This design was run with a modified .lib file in place of the original IHP SG13G2 PDK's. Gate delays, capacitances and power were changed (see the excerpt below), so these are not the results of the original IHP SG13G2. The PDK's .lef, .gds and wire RC files are unchanged.

**config.mk**
```make
export PLATFORM = ihp-sg13g2
export DESIGN_NAME = imem_boot_sequencer_flat
export DESIGN_NICKNAME = d
export VERILOG_FILES = /design/src/rtl/imem_boot_sequencer_pkg.sv /design/src/rtl/imem_boot_sequencer_if.sv /design/src/rtl/imem_boot_sequencer.sv /design/src/flat_wrapper.sv
export SDC_FILE = /design/constraint.sdc
export NUM_CORES = 1
export LEC_CHECK = 0
export BUFFER_PORTS_ARGS = -buffer_cell sg13g2_buf_2
export CAP_MARGIN = 20
export CORE_MARGIN = 20
export CORE_UTILIZATION = 54
export DETAILED_ROUTE_END_ITERATION = 8
export GPL_ROUTABILITY_DRIVEN = 1
export GPL_TIMING_DRIVEN = 0
export LIB_FILES = /design/modified/sg13g2_stdcell_typ_1p20V_25C.lib
export PLACE_DENSITY = 0.88
export SYNTH_ARGS = -nofsm -noshare
export SYNTH_HDL_FRONTEND = slang
export SYNTH_SLANG_ARGS = --single-unit
```
**constraint.sdc**
```tcl
create_clock -name clk -period 3.3 [get_ports clk]
set_input_delay 0.99 -clock clk [delete_from_list [all_inputs] [get_ports clk]]
set_output_delay 0.99 -clock clk [all_outputs]
set_load 0.03 [all_outputs]
```
**src/rtl/imem_boot_sequencer_pkg.sv**
```systemverilog
// rtl/imem_boot_sequencer_pkg.sv - shared constants and helpers for the instruction-memory boot sequencer
//
// Purpose : state encoding, word geometry and default sizing shared by the
//           sequencer and its loader/memory interface.
// Contents: WORD_BYTES, MEM_BYTES_DEFAULT, CNT_W_DEFAULT, ST_* state codes,
//           state_t, is_word_aligned().
package imem_boot_sequencer_pkg;

    localparam int WORD_BYTES        = 4;
    localparam int MEM_BYTES_DEFAULT = 80;
    localparam int CNT_W_DEFAULT     = 16;

    typedef logic [2:0] state_t;

    // Plain 3-bit constants so the encoding stays stable for legacy tooling.
    localparam logic [2:0] ST_IDLE = 3'd0;
    localparam logic [2:0] ST_LOAD = 3'd1;
    localparam logic [2:0] ST_RUN  = 3'd2;
    localparam logic [2:0] ST_HALT = 3'd3;
    localparam logic [2:0] ST_ERR  = 3'd4;

    // A fetch address is legal only on a word boundary.
    function automatic logic is_word_aligned(input logic [31:0] addr);
        return (addr[1:0] == 2'b00);
    endfunction

endpackage

```
**src/rtl/imem_boot_sequencer_if.sv**
```systemverilog
// rtl/imem_boot_sequencer_if.sv - loader word stream and instruction-memory write port
//
// Purpose : bundles the program-loader handshake and the word write port
//           of the instruction memory.
// Signals : ld_valid/ld_ready/ld_data/ld_last  - loader word stream
//           mem_we/mem_waddr/mem_wdata          - memory word write port
// Modports: master - host/loader side (drives words, observes memory writes)
//           slave  - sequencer side (accepts words, drives memory writes)
interface imem_boot_sequencer_if;

    logic        ld_valid;
    logic        ld_ready;
    logic [31:0] ld_data;
    logic        ld_last;

    logic        mem_we;
    logic [31:0] mem_waddr;
    logic [31:0] mem_wdata;

    modport master (
        output ld_valid,
        output ld_data,
        output ld_last,
        input  ld_ready,
        input  mem_we,
        input  mem_waddr,
        input  mem_wdata
    );

    modport slave (
        input  ld_valid,
        input  ld_data,
        input  ld_last,
        output ld_ready,
        output mem_we,
        output mem_waddr,
        output mem_wdata
    );

endinterface

```
**src/rtl/imem_boot_sequencer.sv**
```systemverilog
// rtl/imem_boot_sequencer.sv - boot/run controller: loads a program into instruction memory, then sequences the PC
//
// Purpose : accepts a big-endian program as a word stream, writes it into the
//           instruction memory, then owns the PC and enables the datapath one
//           instruction per cycle until the PC leaves the loaded program.
// Ports   : clk        - system clock, rising edge
//           reset      - synchronous, active-high
//           start      - request (re)load; honoured in IDLE, HALT, ERR only
//           bus        - loader stream + memory write port (slave modport)
//           pc_next_in - next PC from the datapath
//           cpu_en     - datapath enable (RUN only)
//           pc         - current fetch address
//           busy       - LOAD or RUN
//           done       - HALT
//           err        - ERR
//           retired    - instructions executed since last start, saturating
module imem_boot_sequencer
    import imem_boot_sequencer_pkg::*;
#(
    parameter int MEM_BYTES = MEM_BYTES_DEFAULT,
    parameter int CNT_W     = CNT_W_DEFAULT
) (
    input  logic                 clk,
    input  logic                 reset,
    input  logic                 start,
    imem_boot_sequencer_if.slave bus,
    input  logic [31:0]          pc_next_in,
    output logic                 cpu_en,
    output logic [31:0]          pc,
    output logic                 busy,
    output logic                 done,
    output logic                 err,
    output logic [CNT_W-1:0]     retired
);

    localparam logic [31:0] WORD_STEP = 32'(WORD_BYTES);
    // Address of the final word slot; an accept here without ld_last overflows.
    localparam logic [31:0] LAST_ADDR = 32'(MEM_BYTES - WORD_BYTES);

    state_t             state_q,    state_d;
    logic [31:0]        wr_ptr_q,   wr_ptr_d;
    logic [31:0]        pc_q,       pc_d;
    logic [31:0]        prog_end_q, prog_end_d;
    logic [CNT_W-1:0]   retired_q,  retired_d;

    logic               accept;

    assign accept = (state_q == ST_LOAD) && bus.ld_valid;

    always_comb begin
        state_d    = state_q;
        wr_ptr_d   = wr_ptr_q;
        pc_d       = pc_q;
        prog_end_d = prog_end_q;
        retired_d  = retired_q;

        case (state_q)
            ST_IDLE, ST_HALT, ST_ERR: begin
                // Every (re)load starts from a clean slate.
                if (start) begin
                    state_d   = ST_LOAD;
                    wr_ptr_d  = '0;
                    pc_d      = '0;
                    retired_d = '0;
                end
            end

            ST_LOAD: begin
                if (accept) begin
                    wr_ptr_d = wr_ptr_q + WORD_STEP;
                    if (bus.ld_last) begin
                        state_d    = ST_RUN;
                        prog_end_d = wr_ptr_q + WORD_STEP;
                    end else if (wr_ptr_q == LAST_ADDR) begin
                        // Memory is full and the program never ended.
                        state_d = ST_ERR;
                    end
                end
            end

            ST_RUN: begin
                if (retired_q != '1) begin
                    retired_d = retired_q + 1'b1;
                end
                // Misalignment wins over running off the end of the program;
                // in both cases pc keeps the last executed address.
                if (!is_word_aligned(pc_next_in)) begin
                    state_d = ST_ERR;
                end else if (pc_next_in >= prog_end_q) begin
                    state_d = ST_HALT;
                end else begin
                    pc_d = pc_next_in;
                end
            end

            default: begin
                state_d = ST_IDLE;
            end
        endcase
    end

    always_ff @(posedge clk) begin
        if (reset) begin
            state_q    <= ST_IDLE;
            wr_ptr_q   <= '0;
            pc_q       <= '0;
            prog_end_q <= '0;
            retired_q  <= '0;
        end else begin
            state_q    <= state_d;
            wr_ptr_q   <= wr_ptr_d;
            pc_q       <= pc_d;
            prog_end_q <= prog_end_d;
            retired_q  <= retired_d;
        end
    end

    // Memory captures the word on the same edge the loader handshake completes.
    assign bus.ld_ready  = (state_q == ST_LOAD);
    assign bus.mem_we    = accept;
    assign bus.mem_waddr = wr_ptr_q;
    assign bus.mem_wdata = bus.ld_data;

    assign cpu_en  = (state_q == ST_RUN);
    assign busy    = (state_q == ST_LOAD) || (state_q == ST_RUN);
    assign done    = (state_q == ST_HALT);
    assign err     = (state_q == ST_ERR);
    assign pc      = pc_q;
    assign retired = retired_q;

endmodule

```
**src/flat_wrapper.sv**
```systemverilog
// flat-port wrapper written by rule: the top's interface ports become plain ports
module imem_boot_sequencer_flat import imem_boot_sequencer_pkg::*;
#(
    parameter int MEM_BYTES = MEM_BYTES_DEFAULT,
    parameter int CNT_W     = CNT_W_DEFAULT
)
  (clk, reset, start, pc_next_in, cpu_en, pc, busy, done, err, retired, bus_ld_valid, bus_ld_data, bus_ld_last, bus_ld_ready, bus_mem_we, bus_mem_waddr, bus_mem_wdata);
  imem_boot_sequencer_if bus_i ();
  input  logic clk;
  input  logic reset;
  input  logic start;
  input  logic [31:0] pc_next_in;
  output logic cpu_en;
  output logic [31:0] pc;
  output logic busy;
  output logic done;
  output logic err;
  output logic [CNT_W-1:0] retired;
  input wire logic [$bits(bus_i.ld_valid)-1:0] bus_ld_valid;
  input wire logic [$bits(bus_i.ld_data)-1:0] bus_ld_data;
  input wire logic [$bits(bus_i.ld_last)-1:0] bus_ld_last;
  output wire logic [$bits(bus_i.ld_ready)-1:0] bus_ld_ready;
  output wire logic [$bits(bus_i.mem_we)-1:0] bus_mem_we;
  output wire logic [$bits(bus_i.mem_waddr)-1:0] bus_mem_waddr;
  output wire logic [$bits(bus_i.mem_wdata)-1:0] bus_mem_wdata;
  assign bus_i.ld_valid = bus_ld_valid;
  assign bus_i.ld_data = bus_ld_data;
  assign bus_i.ld_last = bus_ld_last;
  assign bus_ld_ready = bus_i.ld_ready;
  assign bus_mem_we = bus_i.mem_we;
  assign bus_mem_waddr = bus_i.mem_waddr;
  assign bus_mem_wdata = bus_i.mem_wdata;
  imem_boot_sequencer #(.MEM_BYTES(MEM_BYTES), .CNT_W(CNT_W)) u_core (.clk(clk), .reset(reset), .start(start), .bus(bus_i), .pc_next_in(pc_next_in), .cpu_en(cpu_en), .pc(pc), .busy(busy), .done(done), .err(err), .retired(retired));
endmodule
```
**ihp-sg13g2_excerpts/config.mk**
```make
# From ihp-sg13g2/config.mk (excerpt)
# The design's config.mk overrides what is set with ?=.
export DONT_USE_CELLS += \
sg13g2_lgcp_1 \
sg13g2_sighold \
sg13g2_slgcp_1 \
sg13g2_dfrbp_2
export IO_PLACER_V ?= Metal2
export IO_PLACER_H ?= Metal3
export CORE_MARGIN ?= 17.5
export PLACE_DENSITY ?= 0.65
export MIN_ROUTING_LAYER    ?= Metal2
export MAX_ROUTING_LAYER    ?= Metal5
```
**ihp-sg13g2_excerpts/tech.lef**
```lef
# From ihp-sg13g2/lef/sg13g2_tech.lef (excerpt)
LAYER Metal1
  TYPE ROUTING ;
  DIRECTION HORIZONTAL ;
  PITCH 0.42 ;
  WIDTH 0.16 ;
END Metal1
LAYER Metal2
  TYPE ROUTING ;
  DIRECTION VERTICAL ;
  PITCH 0.48 ;
  WIDTH 0.20 ;
END Metal2
LAYER Metal3
  TYPE ROUTING ;
  DIRECTION HORIZONTAL ;
  PITCH 0.42 ;
  WIDTH 0.20 ;
END Metal3
LAYER Metal4
  TYPE ROUTING ;
  DIRECTION VERTICAL ;
  PITCH 0.48 ;
  WIDTH 0.20 ;
END Metal4
LAYER Metal5
  TYPE ROUTING ;
  DIRECTION HORIZONTAL ;
  PITCH 0.42 ;
  WIDTH 0.20 ;
END Metal5
# From ihp-sg13g2/lef/sg13g2_stdcell.lef (excerpt)
SITE CoreSite
  CLASS CORE ;
  SIZE 0.48 BY 3.78 ;
END CoreSite
```
**ihp-sg13g2_excerpts/setRC.tcl**
```tcl
# From ihp-sg13g2/setRC.tcl (excerpt)
# kohm/um and pF/um, for estimates until the routed wires are extracted.
set_layer_rc -layer Metal2 -resistance 2.53519E-03 -capacitance 1.69121E-04
set_layer_rc -layer Metal3 -resistance 1.54329E-03 -capacitance 1.82832E-04
set_layer_rc -layer Metal4 -resistance 6.31424E-04 -capacitance 1.66454E-04
set_layer_rc -layer Metal5 -resistance 6.84051E-04 -capacitance 8.57431E-05
set_wire_rc -signal -resistance 2.07259E-03 -capacitance 1.73072E-04
set_wire_rc -clock -resistance 2.48603E-03 -capacitance 1.44812E-04
```
**ihp-sg13g2_excerpts/modified/cells.lib**
```liberty
/* modified .lib: these are not the original PDK's values */
/* An excerpt, not the whole library; the values are the modified ones that the flow read. Cells:
   for some kinds of gate, the type with the most total area after synthesis (run 1). It also covers
   part of the worst setup path after layout (run 1). Some of that path's arcs have their delay
   table, with only the index points near the path's slews and loads. The other tables are samples,
   cut to their first index points. Everything else is left out. */
/* /design/modified/sg13g2_stdcell_typ_1p20V_25C.lib (modified) */
library (sg13g2_stdcell_typ_1p20V_25C) {
  delay_model : table_lookup;
  capacitive_load_unit (1,pf);
  leakage_power_unit : "1pW";
  time_unit : "1ns";
  voltage_unit : "1V";
  input_threshold_pct_fall : 50;
  input_threshold_pct_rise : 50;
  nom_voltage : 1.2;
  output_threshold_pct_fall : 50;
  output_threshold_pct_rise : 50;
  slew_lower_threshold_pct_fall : 20;
  slew_lower_threshold_pct_rise : 20;
  slew_upper_threshold_pct_fall : 80;
  slew_upper_threshold_pct_rise : 80;
  power_lut_template (POWER_7x7ds1) {
    variable_1 : input_transition_time;
    variable_2 : total_output_net_capacitance;
  }
  lu_table_template (TIMING_DELAY_7x7ds1) {
    variable_1 : input_net_transition;
    variable_2 : total_output_net_capacitance;
  }
  power_lut_template (passive_POWER_7x1ds1) {
    variable_1 : input_transition_time;
  }
  cell (sg13g2_a21oi_1) {
    area : 9.072;
    cell_leakage_power : 100.74;
    pin (Y) {
      direction : "output";
      function : "!((A1*A2)+B1)";
      timing () {
        related_pin : "A1";
        timing_sense : negative_unate;
        timing_type : combinational;
        cell_rise (TIMING_DELAY_7x7ds1) {
          index_1 ("0.0186, 0.0966, 0.174");
          index_2 ("0.001, 0.0234, 0.039");
          values ( \
            "0.0562922, 0.214444, 0.322483", \
            "0.0871774, 0.253394, 0.361943", \
            "0.104084, 0.286142, 0.396072" \
          );
        }
      }
    }
    pin (A1) {
      direction : "input";
      capacitance : 0.00322489;
    }
    pin (A2) {
      direction : "input";
      capacitance : 0.00326295;
    }
    pin (B1) {
      direction : "input";
      capacitance : 0.00307977;
    }
  }
  cell (sg13g2_and2_1) {
    area : 9.072;
    cell_leakage_power : 107.336;
    pin (X) {
      direction : "output";
      function : "(A*B)";
      timing () {
        related_pin : "A";
        timing_sense : positive_unate;
        timing_type : combinational;
        cell_rise (TIMING_DELAY_7x7ds1) {
          index_1 ("0.0186, 0.0966, 0.174");
          index_2 ("0.001, 0.0234, 0.039");
          values ( \
            "0.0908276, 0.185062, 0.244935", \
            "0.134927, 0.230496, 0.290265", \
            "0.163867, 0.260567, 0.320646" \
          );
        }
      }
    }
    pin (A) {
      direction : "input";
      capacitance : 0.00289852;
    }
    pin (B) {
      direction : "input";
      capacitance : 0.00289118;
    }
  }
  cell (sg13g2_buf_1) {
    area : 7.2576;
    cell_leakage_power : 57.3648;
    pin (X) {
      direction : "output";
      function : "A";
    }
    pin (A) {
      direction : "input";
      capacitance : 0.00276134;
    }
  }
  cell (sg13g2_buf_4) {
    area : 14.5152;
    pin (X) {
      direction : "output";
      function : "A";
      timing () {
        related_pin : "A";
        timing_sense : positive_unate;
        timing_type : combinational;
        cell_rise (TIMING_DELAY_7x7ds1) {
          index_1 ("0.0186, 0.0966, 0.174");
          index_2 ("0.001, 0.0936");
          values ( \
            "0.10346, 0.213849", \
            "0.164341, 0.276457", \
            "0.207421, 0.323148" \
          );
        }
      }
    }
    pin (A) {
      direction : "input";
      capacitance : 0.00451662;
    }
  }
  cell (sg13g2_dfrbpq_1) {
    area : 48.9888;
    cell_leakage_power : 418.623;
    pin (Q) {
      direction : "output";
      function : "IQ";
      timing () {
        related_pin : "CLK";
        timing_sense : non_unate;
        timing_type : rising_edge;
        cell_rise (TIMING_DELAY_7x7ds1) {
          index_1 ("0.0186, 0.0966, 0.174");
          index_2 ("0.001, 0.0234");
          values ( \
            "0.236031, 0.33455", \
            "0.292763, 0.39215", \
            "0.331524, 0.430727" \
          );
        }
      }
    }
    pin (CLK) {
      direction : "input";
      capacitance : 0.00371137;
      internal_power () {
        rise_power (passive_POWER_7x1ds1) {
          index_1 ("0.0186, 0.0966, 0.174");
          values ( \
            "0.00850604, 0.00820859, 0.00822891" \
          );
        }
      }
    }
    pin (D) {
      direction : "input";
      capacitance : 0.00190229;
    }
    pin (RESET_B) {
      direction : "input";
      capacitance : 0.00681612;
    }
    ff (IQ,IQN) {
      clear : "RESET_B'";
      clocked_on : "CLK";
      next_state : "D";
    }
  }
  cell (sg13g2_inv_1) {
    area : 5.4432;
    cell_leakage_power : 44.1022;
    pin (Y) {
      direction : "output";
      function : "!(A)";
    }
    pin (A) {
      direction : "input";
      capacitance : 0.0031542;
    }
  }
  cell (sg13g2_inv_4) {
    area : 10.8864;
    pin (Y) {
      direction : "output";
      function : "!(A)";
      timing () {
        related_pin : "A";
        timing_sense : negative_unate;
        timing_type : combinational;
        cell_rise (TIMING_DELAY_7x7ds1) {
          index_1 ("0.0186, 0.0966, 0.174");
          index_2 ("0.001, 0.0936, 0.156");
          values ( \
            "0.0247308, 0.124926, 0.189168", \
            "0.0459777, 0.1877, 0.254427", \
            "0.0561969, 0.237303, 0.312051" \
          );
        }
      }
    }
    pin (A) {
      direction : "input";
      capacitance : 0.0123432;
    }
  }
  cell (sg13g2_nand2_2) {
    area : 10.8864;
    pin (Y) {
      direction : "output";
      function : "!(A*B)";
      timing () {
        related_pin : "A";
        timing_sense : negative_unate;
        timing_type : combinational;
        cell_fall (TIMING_DELAY_7x7ds1) {
          index_1 ("0.0186, 0.0966");
          index_2 ("0.001, 0.0468");
          values ( \
            "0.0371971, 0.172173", \
            "0.06521, 0.227646" \
          );
        }
      }
    }
    pin (A) {
      direction : "input";
      capacitance : 0.00609487;
    }
    pin (B) {
      direction : "input";
      capacitance : 0.00622731;
    }
  }
  cell (sg13g2_nand3_1) {
    area : 9.072;
    cell_leakage_power : 95.9033;
    pin (Y) {
      direction : "output";
      function : "!(A*B*C)";
    }
    pin (A) {
      direction : "input";
      capacitance : 0.00313895;
    }
    pin (B) {
      direction : "input";
      capacitance : 0.00328034;
    }
    pin (C) {
      direction : "input";
      capacitance : 0.0032473;
    }
  }
  cell (sg13g2_nor2_1) {
    area : 7.2576;
    cell_leakage_power : 85.4112;
    pin (Y) {
      direction : "output";
      function : "!(A+B)";
      internal_power () {
        related_pin : "B";
        rise_power (POWER_7x7ds1) {
          index_1 ("0.0186, 0.0966, 0.174");
          index_2 ("0.001, 0.0234, 0.039");
          values ( \
            "0.00244761, 0.00290542, 0.00290816", \
            "0.00235621, 0.00262787, 0.00266679", \
            "0.00252505, 0.00260363, 0.0026245" \
          );
        }
      }
    }
    pin (A) {
      direction : "input";
      capacitance : 0.00443939;
    }
    pin (B) {
      direction : "input";
      capacitance : 0.00426183;
    }
  }
  cell (sg13g2_nor2_2) {
    area : 10.8864;
    pin (Y) {
      direction : "output";
      function : "!(A+B)";
      timing () {
        related_pin : "A";
        timing_sense : negative_unate;
        timing_type : combinational;
        cell_rise (TIMING_DELAY_7x7ds1) {
          index_1 ("0.0186, 0.0966");
          index_2 ("0.001, 0.0234");
          values ( \
            "0.0456977, 0.123195", \
            "0.0727646, 0.158802" \
          );
        }
      }
    }
    pin (A) {
      direction : "input";
      capacitance : 0.00847285;
    }
    pin (B) {
      direction : "input";
      capacitance : 0.00818231;
    }
  }
  cell (sg13g2_o21ai_1) {
    area : 9.072;
    cell_leakage_power : 75.984;
    pin (Y) {
      direction : "output";
      function : "!((A1+A2)*B1)";
      timing () {
        related_pin : "A1";
        timing_sense : negative_unate;
        timing_type : combinational;
        cell_rise (TIMING_DELAY_7x7ds1) {
          index_1 ("0.0186, 0.0966");
          index_2 ("0.001, 0.0234, 0.039");
          values ( \
            "0.062831, 0.210209, 0.311125", \
            "0.0896274, 0.24067, 0.341852" \
          );
        }
      }
      internal_power () {
        related_pin : "B1";
        rise_power (POWER_7x7ds1) {
          index_1 ("0.0186, 0.0966");
          index_2 ("0.001, 0.0234, 0.039");
          values ( \
            "0.00146722, 0.00191215, 0.00190555", \
            "0.00133435, 0.00170767, 0.00174143" \
          );
        }
      }
    }
    pin (A1) {
      direction : "input";
      capacitance : 0.00414701;
    }
    pin (A2) {
      direction : "input";
      capacitance : 0.00410894;
    }
    pin (B1) {
      direction : "input";
      capacitance : 0.00394784;
    }
  }
  cell (sg13g2_or4_1) {
    area : 14.5152;
    cell_leakage_power : 80.6709;
    pin (X) {
      direction : "output";
      function : "(A+B+C+D)";
      timing () {
        related_pin : "A";
        timing_sense : positive_unate;
        timing_type : combinational;
        cell_rise (TIMING_DELAY_7x7ds1) {
          index_1 ("0.0186, 0.0966, 0.174");
          index_2 ("0.001, 0.0234, 0.039");
          values ( \
            "0.0601195, 0.1221, 0.161425", \
            "0.0984607, 0.160305, 0.199643", \
            "0.124955, 0.187899, 0.227093" \
          );
        }
      }
    }
    pin (A) {
      direction : "input";
      capacitance : 0.00354535;
    }
    pin (B) {
      direction : "input";
      capacitance : 0.0034211;
    }
    pin (C) {
      direction : "input";
      capacitance : 0.00337621;
    }
    pin (D) {
      direction : "input";
      capacitance : 0.00326374;
    }
  }
  cell (sg13g2_tiehi) {
    area : 7.2576;
    cell_leakage_power : 42.9689;
    pin (L_HI) {
      direction : "output";
      function : "1";
    }
  }
  cell (sg13g2_xnor2_1) {
    area : 14.5152;
    cell_leakage_power : 169.447;
    pin (Y) {
      direction : "output";
      function : "!(A^B)";
      timing () {
        related_pin : "A";
        timing_sense : non_unate;
        timing_type : combinational;
        cell_rise (TIMING_DELAY_7x7ds1) {
          index_1 ("0.0186, 0.0966");
          index_2 ("0.001, 0.0234, 0.039");
          values ( \
            "0.070171, 0.240475, 0.356488", \
            "0.1057, 0.281972, 0.398454" \
          );
        }
      }
    }
    pin (A) {
      direction : "input";
      capacitance : 0.00567801;
    }
    pin (B) {
      direction : "input";
      capacitance : 0.00513919;
    }
  }
}
```
The following results are with the modified .lib, not the original.
### Cells and area after synthesis (run 1), for the excerpt's cell types

Instances and area:

| library cell | count | area of all instances (um^2) |
|---|---|---|
| dfrbpq_1 | 111 | 5437.8 |
| o21ai_1 | 80 | 725.8 |
| nor2_1 | 94 | 682.2 |
| buf_1 | 65 | 471.7 |
| a21oi_1 | 51 | 462.7 |
| nand3_1 | 43 | 390.1 |
| inv_1 | 67 | 364.7 |
| xnor2_1 | 23 | 333.8 |
| and2_1 | 13 | 117.9 |
| buf_4 | 2 | 29.0 |
| or4_1 | 2 | 29.0 |
| nand2_2 | 1 | 10.9 |
| nor2_2 | 1 | 10.9 |
| tiehi | 1 | 7.3 |
| types not in the excerpt (22) | 243 | 2559.6 |
| all cells | 797 | 11633.4 |

### Worst setup path after layout (run 1), arc by arc

With extracted wires. A load is pins plus wire; the timer also models wire resistance, so a delay can differ from the table's value at that load.

| start of the path | value |
|---|---|
| path type | reg2out |
| launch clock arrival | 0.5004 ns |

Arcs:

| library cell | arc | edge in and out | wire delay to the input (ns) | input transition (ns) | fanout | load capacitance (pF) | cell delay (ns) | arrival at the output (ns) |
|---|---|---|---|---|---|---|---|---|
| dfrbpq_1 | CLK to Q | rise to rise | 0.0000 | 0.0539 | 1 | 0.0061 | 0.2840 | 0.7844 |
| buf_4 | A to X | rise to rise | 0.0001 | 0.0533 | 8 | 0.0468 | 0.1852 | 0.9696 |
| nand2_2 | A to Y | rise to fall | 0.0005 | 0.0905 | 2 | 0.0152 | 0.1127 | 1.0828 |
| nor2_2 | A to Y | fall to rise | 0.0001 | 0.0881 | 2 | 0.0107 | 0.1066 | 1.1895 |
| nand2_1 | B to Y | rise to fall | 0.0001 | 0.0875 | 1 | 0.0048 | 0.0998 | 1.2894 |
| buf_4 | A to X | fall to fall | 0.0000 | 0.0604 | 2 | 0.0166 | 0.1363 | 1.4258 |
| buf_4 | A to X | fall to fall | 0.0001 | 0.0414 | 8 | 0.0612 | 0.1670 | 1.5930 |
| inv_4 | A to Y | fall to rise | 0.0020 | 0.0890 | 8 | 0.0505 | 0.1168 | 1.7117 |
| buf_8 | A to X | rise to rise | 0.0013 | 0.1030 | 3 | 0.0248 | 0.1534 | 1.8665 |
| buf_8 | A to X | rise to rise | 0.0004 | 0.0425 | 8 | 0.0482 | 0.1251 | 1.9920 |
| buf_4 | A to X | rise to rise | 0.0015 | 0.0537 | 1 | 0.0345 | 0.1708 | 2.1643 |

| at the end point | value |
|---|---|
| arrival time | 2.1647 ns |
| required time | 2.3100 ns |
| setup slack | 0.1453 ns |

The following results are with the modified .lib, not the original.
==> metrics.yaml, run 1 <==
via_per_inst: 5.57
dp_cells: 1091
max_cap_viol_count: 0
violations: "max-fanout violations"
synth_compound_area_frac: 0.138
fp.dieH_um: 187
r2r-end: "u_core.prog_end_q[31]$_SDFFE_PP0P_"
yosys.area_share.simple: 0.245
row_count: 38
syn_area_per_cell_um2: 14.6
grt_usage: 0.102
cts_max_path_buffers: 2
min_from: "u_core.pc[0]$_SDFFE_PP0P_"
worst_pin_slew_ps: 671
cts.htree.levels: 4
cts_hold_buf: 0
crit_start: "u_core.state_q[0]$_SDFFE_PP0P_"
slew_violations: 0
core_um2: 21000
clkTransAtPathRegs_ps: 50
ios: 187
status: "finished, violations left"
antenna_found_initial: 0
chipWidth_um: 187
critPathKind: "reg2out"
setup_viol: 0
min_period_over_period: 0.956
cp_max_fo: 8
tap_cells: 0
grt_pass1_wl_um: 40700
nNetsFinal: 1180
yosysWarnings: 1
drt-initial-drc-count: 351
r2r_cells: 14
hold_viol: 0
clk_latency_ps: 500
stdcell_count: 1110
start_util: 0.553
drc: 0
hold_class: "reg2reg"
synth.distinct_cells: 36
antenna_cells: 0
finalClockSkew_ps: 5.55
seq_area_frac_synth: 0.467
area_growth_pct: 28.0
die_area_um2: 34900
max_freq_mhz: 317
ys_ff_latch: 111
synth_mux_area_frac: 0
slew_headroom: 0.732
dr.pass1.iters: 4
hold_depth: 2
yosysTopAreaCell: "dfrbpq_1"
drt_wl_total_um: 26900
synth_area_leaders: "dfrbpq_1, o21ai_1, nor2_1"
clockRootBuffer: "buf_8"
synth_top_area_share: 0.467
grt_max_degree: 17
power_density_nw_per_um2: 220
synth_flop_cell: "dfrbpq_1"
r2r_start: "u_core.bus.mem_waddr[2]$_SDFFE_PP0P_"
final_cell_mix: "buf_2, tiehi, dfrbpq_1"
cp.arrival_ps: 2160
ir_worst_vdd_uv: 7440
overflow: 0
cts_made_buffers: 17
wl_per_cell_um: 24.3
fillers: 994
vias: 6182
fin_crit_ps: 3150
endpoint_kind: "output port"
post_synth_inst_count: 797
start_kind: "flop"
gp_congestion: 0.521
p_leak_nw: 348
port_buffers: 151
grt_pass1_vias: 6209
synth_area_um2: 11600
worstHoldEndpoint: "u_core.pc[0]$_SDFFE_PP0P_"
crit_required_ps: 2310
final_area_um2: 14900
place_hpwl_um: 21700
final_common_cell: "buf_2"
drv_fanout: 1
drive_above_1_share: 0.186
postPlaceCellArea_um2: 14000
synth_xor_area_frac: 0.0524
postRouteAntennaNets: 0
clock-sinks: 111
synth_comb_area_leader: "simple AND/OR/NAND/NOR gates"
cts_tree: "built"
r2r_setup_slack_ps: 260
rsz0062_at_grt: "false"
## metal layers
layer	track usage	routed length, um	vias to the layer above
Metal5	0	2	-
Metal4	0.00522	1240	2
Metal1	-	-	3247
Metal2	0.252	13900	2722
Metal3	0.162	11800	211
## report_power, final
part	total (mW)	internal (mW)	switching (mW)
registers	1.45	1.43	0.0215
logic	0.480	0.181	0.299
clock network	1.35	0.901	0.446
## repair_timing
action                                  CTS  global route
setup buffers                             1             0
resized for setup                        10             8
endpoints found under the setup margin    1            27
cloned                                    0             0
pin swaps                                 1             1
## cell families after synthesis
group           after synthesis
compound gates              165
xor+xnor                     42
buf+inv                     153
flops                       111
other cells                   2
simple gates                324
## metrics by stage
step,util,hold slack [ps],total power [mW],TNS [ps],setup WS [ps]
final,0.708,442,3.28,0,145
after floorplan,-,430,1.78,0,399
after detailed placement,0.668,425,1.92,-9570,-396
after CTS,0.706,450,3.28,0,50.8
after global placement,0.657,416,1.90,-4220,-166
after global routing,0.708,470,3.38,0,9.70
## sequential cells by signal, indices dropped and copies added (netlist names)
| register | cells |
|---|---|
| u_core.prog_end_q | 30 |
| u_core.retired | 16 |
| u_core.pc | 32 |
| u_core.state_q | 3 |
| u_core.bus.mem_waddr | 30 |
## worst max-delay path: stages (launching register included)
cell      delay [ps]
dfrbpq_1         280
buf_4            190
nand2_2          110
nor2_2           110
nand2_1          100
buf_4            140
buf_4            170
inv_4            120
buf_8            150
buf_8            130
buf_4            170
## worst max-delay path by stage
| stage | end | slack, ps | cells past startpoint |
|---|---|---|---|
| finish | bus_mem_we | 150 | 10 |
| global route | bus_mem_we | 10 | 10 |
| CTS | bus_mem_we | 50 | 10 |
| detailed placement | u_core.pc[29]$_SDFFE_PP0P_ | -400 | 13 |
| global placement | u_core.pc[29]$_SDFFE_PP0P_ | -170 | 12 |
| floorplan | u_core.pc[23]$_SDFFE_PP0P_ | 400 | 11 |
## cell usage after synthesis, types with 3 or more instances
cell / instances
and2_1: 13
buf_1: 65
dfrbpq_1: 111
a221oi_1: 8
nand4_1: 18
o21ai_1: 80
nand3_1: 43
nor4_1: 14
nor2b_1: 22
nor3_1: 32
a21oi_1: 51
xor2_1: 19
nand3b_1: 8
xnor2_1: 23
buf_8: 5
a22oi_1: 15
inv_1: 67
nand2_1: 36
a21o_1: 11
nor2_1: 94
buf_2: 13
or2_1: 3
nand2b_1: 27
and3_1: 4
## cell type report
| class | instances | area, um2 | area share |
|---|---|---|---|
| Buffer | 85 | 758 | 0.0509 |
| Inverter | 68 | 376 | 0.0252 |
| Timing Repair Buffer | 184 | 1650 | 0.110 |
| Clock buffer | 18 | 764 | 0.0513 |
| Tie cell | 113 | 820 | 0.0551 |
| Sequential cell | 111 | 5440 | 0.365 |
| Multi-Input combinational cell | 531 | 5090 | 0.342 |
No activity file was read; power rests on OpenSTA's default activity.
==> run 2, diff against run 1 <==
CORE_MARGIN = 25   (was 20)
The following results are with the modified .lib, not the original.
==> run 2 against run 1 <==
The run still ends with max-fanout violations unresolved. Largest power group unchanged. Total power about the same. Via count up 0.23%. Flip-flop and latch count unchanged. Worst setup slack worse by 22 ps. Largest cell class unchanged. First-iteration DRC count up 26%. Sequential share of layout area about the same. Maximum frequency down 0.70%. Hold slack worse by 2.5 ps. Critical path depth up 3. Combinational power about the same.
==> metrics.yaml, run 2 (synthesis results as in run 1) <==
drive_above_1_share: 0.184  # was 0.186
dpl_worst_slack_ps: -416  # was -396 ps
row_count: 38  # unchanged
tap_cells: 0  # unchanged
fillers: 987  # was 994
drv_fanout: 1  # unchanged
cpPeakStageDelay_ps: 340  # was 280 ps
cts_tree: "built"  # unchanged
grt_pass1_vias: 6293  # was 6,209
clkTransAtPathRegs_ps: 50  # about the same
min_period_over_period: 0.963  # was 0.956
crit_buf_inv: 6  # was 7
chipWidth_um: 197  # was 187 um
place_hpwl_um: 22900  # was 21,700 um
ios: 187  # unchanged
final_cell_mix: "buf_2, tiehi, dfrbpq_1"  # unchanged
drt-initial-drc-count: 441  # was 351
postRouteAntennaNets: 0  # unchanged
nNetsFinal: 1180  # unchanged
antenna_cells: 0  # unchanged
critPathKind: "reg2reg"  # was reg2out
clock-sinks: 111  # unchanged
largest_register_ff_count: 32  # unchanged
cts_max_path_buffers: 2  # unchanged
cp_top_family: "simple AND/OR/NAND/NOR gates"  # was buffers and inverters
cp.arrival_ps: 3460  # was 2160 ps
dr.pass1.iters: 5  # was 4
cp_cell_sequence: "buf_8, buf_1, and3_1, buf_2, and4_1, buf_2, nand4_1, buf_4, nor3_2, and2_2, buf_8, nand4_1, a21oi_1"  # was buf_4, nand2_2, nor2_2, nand2_1, buf_4, buf_4, inv_4, buf_8, buf_8, buf_4
cts_hold_buf: 0  # unchanged
start_kind: "flop"  # unchanged
worst_slack_ps: 123  # was 145 ps
ir_worst_vdd_uv: 5480  # was 7440 uV
worst_pin_slew_ps: 681  # was 671 ps
gp_congestion: 0.625  # was 0.521
setup_viol: 0  # unchanged
hold_viol: 0  # unchanged
cp_max_fo: 8  # unchanged
grt_max_degree: 17  # unchanged
overflow: 0  # unchanged
slew_headroom: 0.728  # was 0.732
crit_required_ps: 3580  # was 2310 ps
cts.htree.levels: 4  # unchanged
wl_per_cell_um: 25.2  # was 24.3 um
finalClockSkew_ps: 4.75  # was 5.55 ps
critPathSlowestCell: "dfrbpq_1"  # unchanged
cts_made_buffers: 17  # unchanged
final_util: 0.711  # was 0.708
drc: 0  # unchanged
whs_ps: 439  # was 442 ps
fp.dieH_um: 197  # was 187 um
drt_wl_total_um: 27900  # was 26,900 um
fin_tns_setup_ps: 0  # unchanged
violations: "max-fanout violations"  # unchanged
clockRootBuffer: "buf_8"  # unchanged
grt_usage: 0.0956  # was 0.102
slew_violations: 0  # unchanged
die_area_um2: 38700  # was 34,900 um2
final_common_cell: "buf_2"  # unchanged
max_freq_mhz: 315  # was 317 MHz
max_cap_viol_count: 0  # unchanged
antenna_found_initial: 0  # unchanged
via_per_inst: 5.58  # was 5.57
core_um2: 21000  # about the same
clk_latency_ps: 510  # was 500 ps
power_density_nw_per_um2: 220  # about the same
start_util: 0.555  # was 0.553
grt_pass1_wl_um: 42700  # was 40,700 um
vias: 6196  # was 6,182
fin_crit_ps: 3180  # was 3150 ps
p_leak_nw: 346  # was 348 nW
hold_class: "reg2reg"  # unchanged
status: "finished, violations left"  # unchanged
port_buffers: 151  # unchanged
area_growth_pct: 28.1  # was 28.0%
rsz0062_at_grt: "false"  # unchanged
endpoint_kind: "flop"  # was output port
## run 2: through the flow
step                      power (mW)  std cells  area (um2)
after floorplan                 1.78        908       12400
after global placement          1.90       1059       13800
after detailed placement        1.93       1091       14000
after CTS                       3.28       1110       14900
after global routing            3.39       1110       14900
final                           3.28       1110       14900
## run 2: timing repair
action                                 4_1_cts  5_1_grt
endpoints found under the hold margin        0        0
setup buffers                                1        0
setup endpoints to repair                    1       20
gates resized for setup                     10        7
pin swaps                                    1        0
## run 2: layout make-up
cell class	instances	area (um2)	share of cell area
sequential	111	5440	0.365
multi-input combinational	531	5090	0.342
timing repair buffer	184	1640	0.110
tie	113	820	0.0550
buffer	85	769	0.0516
clock buffer	18	764	0.0513
inverter	68	376	0.0252
## run 2: power by group
group | total [mW] | switching, mW | internal [mW]
Clock | 1.35 | 0.445 | 0.902
Combinational | 0.481 | 0.299 | 0.182
Sequential | 1.45 | 0.0224 | 1.43
Total | 3.28 | 0.766 | 2.51
## run 2: tightest hold or removal path, stage by stage (launching register included)
cell and delay, ps:
dfrbpq_1 290, inv_1 60, nor2_1 50
## run 2: layer usage
| metal | wire, um | share of wire | GRT usage |
|---|---|---|---|
| Metal3 | 12200 | 0.44 | 0.148 |
| Metal2 | 14300 | 0.51 | 0.243 |
| Metal4 | 1320 | 0.047 | 0.00159 |
| Metal5 | 74 | 0.0026 | 0 |
## run 2: worst paths after layout
path	start	end	slack, ps	cells after the start
worst min-delay path	u_core.pc[0]$_SDFFE_PP0P_	u_core.pc[0]$_SDFFE_PP0P_	440	2
worst max register to register	u_core.bus.mem_waddr[2]$_SDFFE_PP0P_	u_core.bus.mem_waddr[31]$_SDFFE_PP0P_	120	13
worst max-delay path	u_core.bus.mem_waddr[2]$_SDFFE_PP0P_	u_core.bus.mem_waddr[31]$_SDFFE_PP0P_	120	13
worst min register to register	u_core.pc[0]$_SDFFE_PP0P_	u_core.pc[0]$_SDFFE_PP0P_	440	2
==> run 3, diff against run 2 <==
BUFFER_PORTS_ARGS = not set   (was -buffer_cell sg13g2_buf_2)
CORE_MARGIN = 20   (was 25)
CORE_UTILIZATION = 60   (was 54)
DONT_BUFFER_PORTS = 1   (was not set)
PLACE_DENSITY = 0.85   (was 0.88)
The following results are with the modified .lib, not the original.
==> run 3 against run 2 <==
The flow still finishes with violations (max-fanout violations). Core utilization increased by 0.59 points. Wire length decreased by 9.6%. Sequential share of layout area grew 3.7 points. Flip-flop and latch count unchanged. Hold slack better by 65 ps. Design area is 9.2% lower. Sequential power hardly changed. Global-route usage increased by 0.84 points. Combinational power fell by 12%. Largest power group unchanged. First-iteration DRC count is 39% lower.
==> metrics.yaml, run 3 (synthesis results as in run 1) <==
p_leak_nw: 307  # was 346 nW
setup_viol: 0  # unchanged
start_util: 0.616  # was 0.555
vias: 5618  # was 6,196
core_um2: 18900  # was 21,000 um2
final_util: 0.717  # was 0.711
drc: 0  # unchanged
grt_max_degree: 17  # unchanged
rsz0062_at_grt: "false"  # unchanged
die_area_um2: 32100  # was 38,700 um2
grt_usage: 0.104  # was 0.0956
slew_headroom: 0.746  # was 0.728
chipWidth_um: 179  # was 197 um
place_hpwl_um: 20400  # was 22,900 um
fp.dieH_um: 179  # was 197 um
cts_max_path_buffers: 2  # unchanged
final_cell_mix: "tiehi, dfrbpq_1, buf_1, nor2_1, o21ai_1"  # was buf_2, tiehi, dfrbpq_1
hold_viol: 0  # unchanged
dr.pass1.iters: 4  # was 5
cts_setup_buffers: 0  # was 1
largest_register_ff_count: 32  # unchanged
r2r_cells: 13  # unchanged
cts_tree: "built"  # unchanged
hold_class: "reg2reg"  # unchanged
via_per_inst: 5.86  # was 5.58
cp_max_fo: 8  # unchanged
row_count: 36  # was 38
power_mw: 3.23  # was 3.28 mW
r2r_start: "u_core.bus.mem_waddr[2]$_SDFFE_PP0P_"  # unchanged
cts_made_buffers: 17  # unchanged
antenna_found_initial: 0  # unchanged
max_cap_viol_count: 0  # unchanged
status: "finished, violations left"  # unchanged
area_growth_pct: 16.3  # was 28.1%
grt_pass1_wl_um: 37500  # was 42,700 um
final_common_cell: "tiehi"  # was buf_2
ios: 187  # unchanged
clkTransAtPathRegs_ps: 50  # about the same
port_buffers: 0  # was 151
r2r_setup_slack_ps: 230  # was 120 ps
crit_end: "bus_mem_we"  # was u_core.bus.mem_waddr[31]$_SDFFE_PP0P_
tap_cells: 0  # unchanged
start_kind: "flop"  # unchanged
slew_violations: 0  # unchanged
dpl_worst_slack_ps: -359  # was -416 ps
nNetsFinal: 1028  # was 1,180
drt_wl_total_um: 25300  # was 27,900 um
crit_start: "u_core.state_q[0]$_SDFFE_PP0P_"  # was u_core.bus.mem_waddr[2]$_SDFFE_PP0P_
critPathKind: "reg2out"  # was reg2reg
min_period_over_period: 0.944  # was 0.963
fillers: 863  # was 987
cp.arrival_ps: 2130  # was 3460 ps
endpoint_kind: "output port"  # was flop
violations: "max-fanout violations"  # unchanged
cts.htree.levels: 4  # unchanged
worst_slack_ps: 184  # was 123 ps
cts_hold_buf: 0  # unchanged
stdcell_count: 958  # was 1,110
ir_worst_vdd_uv: 6850  # was 5480 uV
grt_pass1_vias: 5573  # was 6,293
antenna_cells: 0  # unchanged
finalClockSkew_ps: 4.18  # was 4.75 ps
postRouteAntennaNets: 0  # unchanged
power_density_nw_per_um2: 239  # was 220 nW/um2
fin_crit_ps: 3120  # was 3180 ps
wl_per_cell_um: 26.4  # was 25.2 um
clk_latency_ps: 510  # about the same
drv_fanout: 1  # unchanged
overflow: 0  # unchanged
worst_pin_slew_ps: 638  # was 681 ps
clock-sinks: 111  # unchanged
dp_cells: 940  # was 1,091
crit_required_ps: 2310  # was 3580 ps
regArea_um2: 5440  # about the same
r2r-end: "u_core.bus.mem_waddr[31]$_SDFFE_PP0P_"  # unchanged
drt-initial-drc-count: 270  # was 441
clockRootBuffer: "buf_8"  # unchanged
fin_tns_setup_ps: 0  # unchanged
drive_above_1_share: 0.0574  # was 0.184
gp_congestion: 0.530  # was 0.625
multiInputGateArea_um2: 5080  # was 5090 um2
max_freq_mhz: 321  # was 315 MHz
run 3: changes by cell type in the layout (fill, tap and decap cells not counted), moves of 2 or more:
cell      change
dfrbpq_2      +2
buf_4         -2
buf_2       -151
dfrbpq_1      -2
run 3: layout make-up:
class	count	share of cell area
plain buffers	85	0.0567
tie cells	113	0.0606
repair buffers	32	0.0197
flip-flops and latches	111	0.402
inverters	68	0.0284
clock buffers	18	0.0565
multi-input cells	531	0.376
run 3: through the flow:
stage	cell area, um2	hold WS (ps)
after floorplan	12400	430
after global placement	12400	475
after detailed placement	12700	483
after CTS	13500	507
after global routing	13500	530
final	13500	504
run 3: how the worst min path moves through the flow:
stage                                            start                                  to  slack (ps)  cells after the start
global route        u_core.prog_end_q[29]$_SDFFE_PP0P_  u_core.prog_end_q[29]$_SDFFE_PP0P_         530                      2
floorplan            u_core.prog_end_q[2]$_SDFFE_PP0P_   u_core.prog_end_q[2]$_SDFFE_PP0P_         430                      2
finish               u_core.prog_end_q[9]$_SDFFE_PP0P_   u_core.prog_end_q[9]$_SDFFE_PP0P_         500                      2
CTS                 u_core.prog_end_q[29]$_SDFFE_PP0P_  u_core.prog_end_q[29]$_SDFFE_PP0P_         510                      2
detailed placement  u_core.prog_end_q[28]$_SDFFE_PP0P_  u_core.prog_end_q[28]$_SDFFE_PP0P_         480                      2
global placement     u_core.prog_end_q[2]$_SDFFE_PP0P_   u_core.prog_end_q[2]$_SDFFE_PP0P_         480                      2
run 3: per-layer routing:
layer	global-route usage	routed length, um	up-vias
Metal1	-	-	2934
Metal2	0.247	12300	2515
Metal3	0.172	11800	169
Metal4	0.00641	1120	0
Metal5	0	0	-
run 3: repair_timing:
action | in CTS | in global routing
resized for setup | 11 | 9
pin swaps | 1 | 2
setup endpoints to repair | 11 | 13
run 3: worst max-delay path, stage by stage, from the launching register on:
cell      delay (ps)
dfrbpq_2         310
buf_8            140
nand2_2          100
nor2_2           290
nand2_2          120
buf_4            160
buf_8            150
inv_8             70
buf_8            130
buf_8            140
run 3: power breakdown:
| group | switching, mW | total, mW | internal [mW] |
|---|---|---|---|
| registers | 0.0279 | 1.46 | 1.43 |
| logic | 0.274 | 0.422 | 0.147 |
| clock network | 0.451 | 1.35 | 0.903 |
| total | 0.754 | 3.23 | 2.48 |
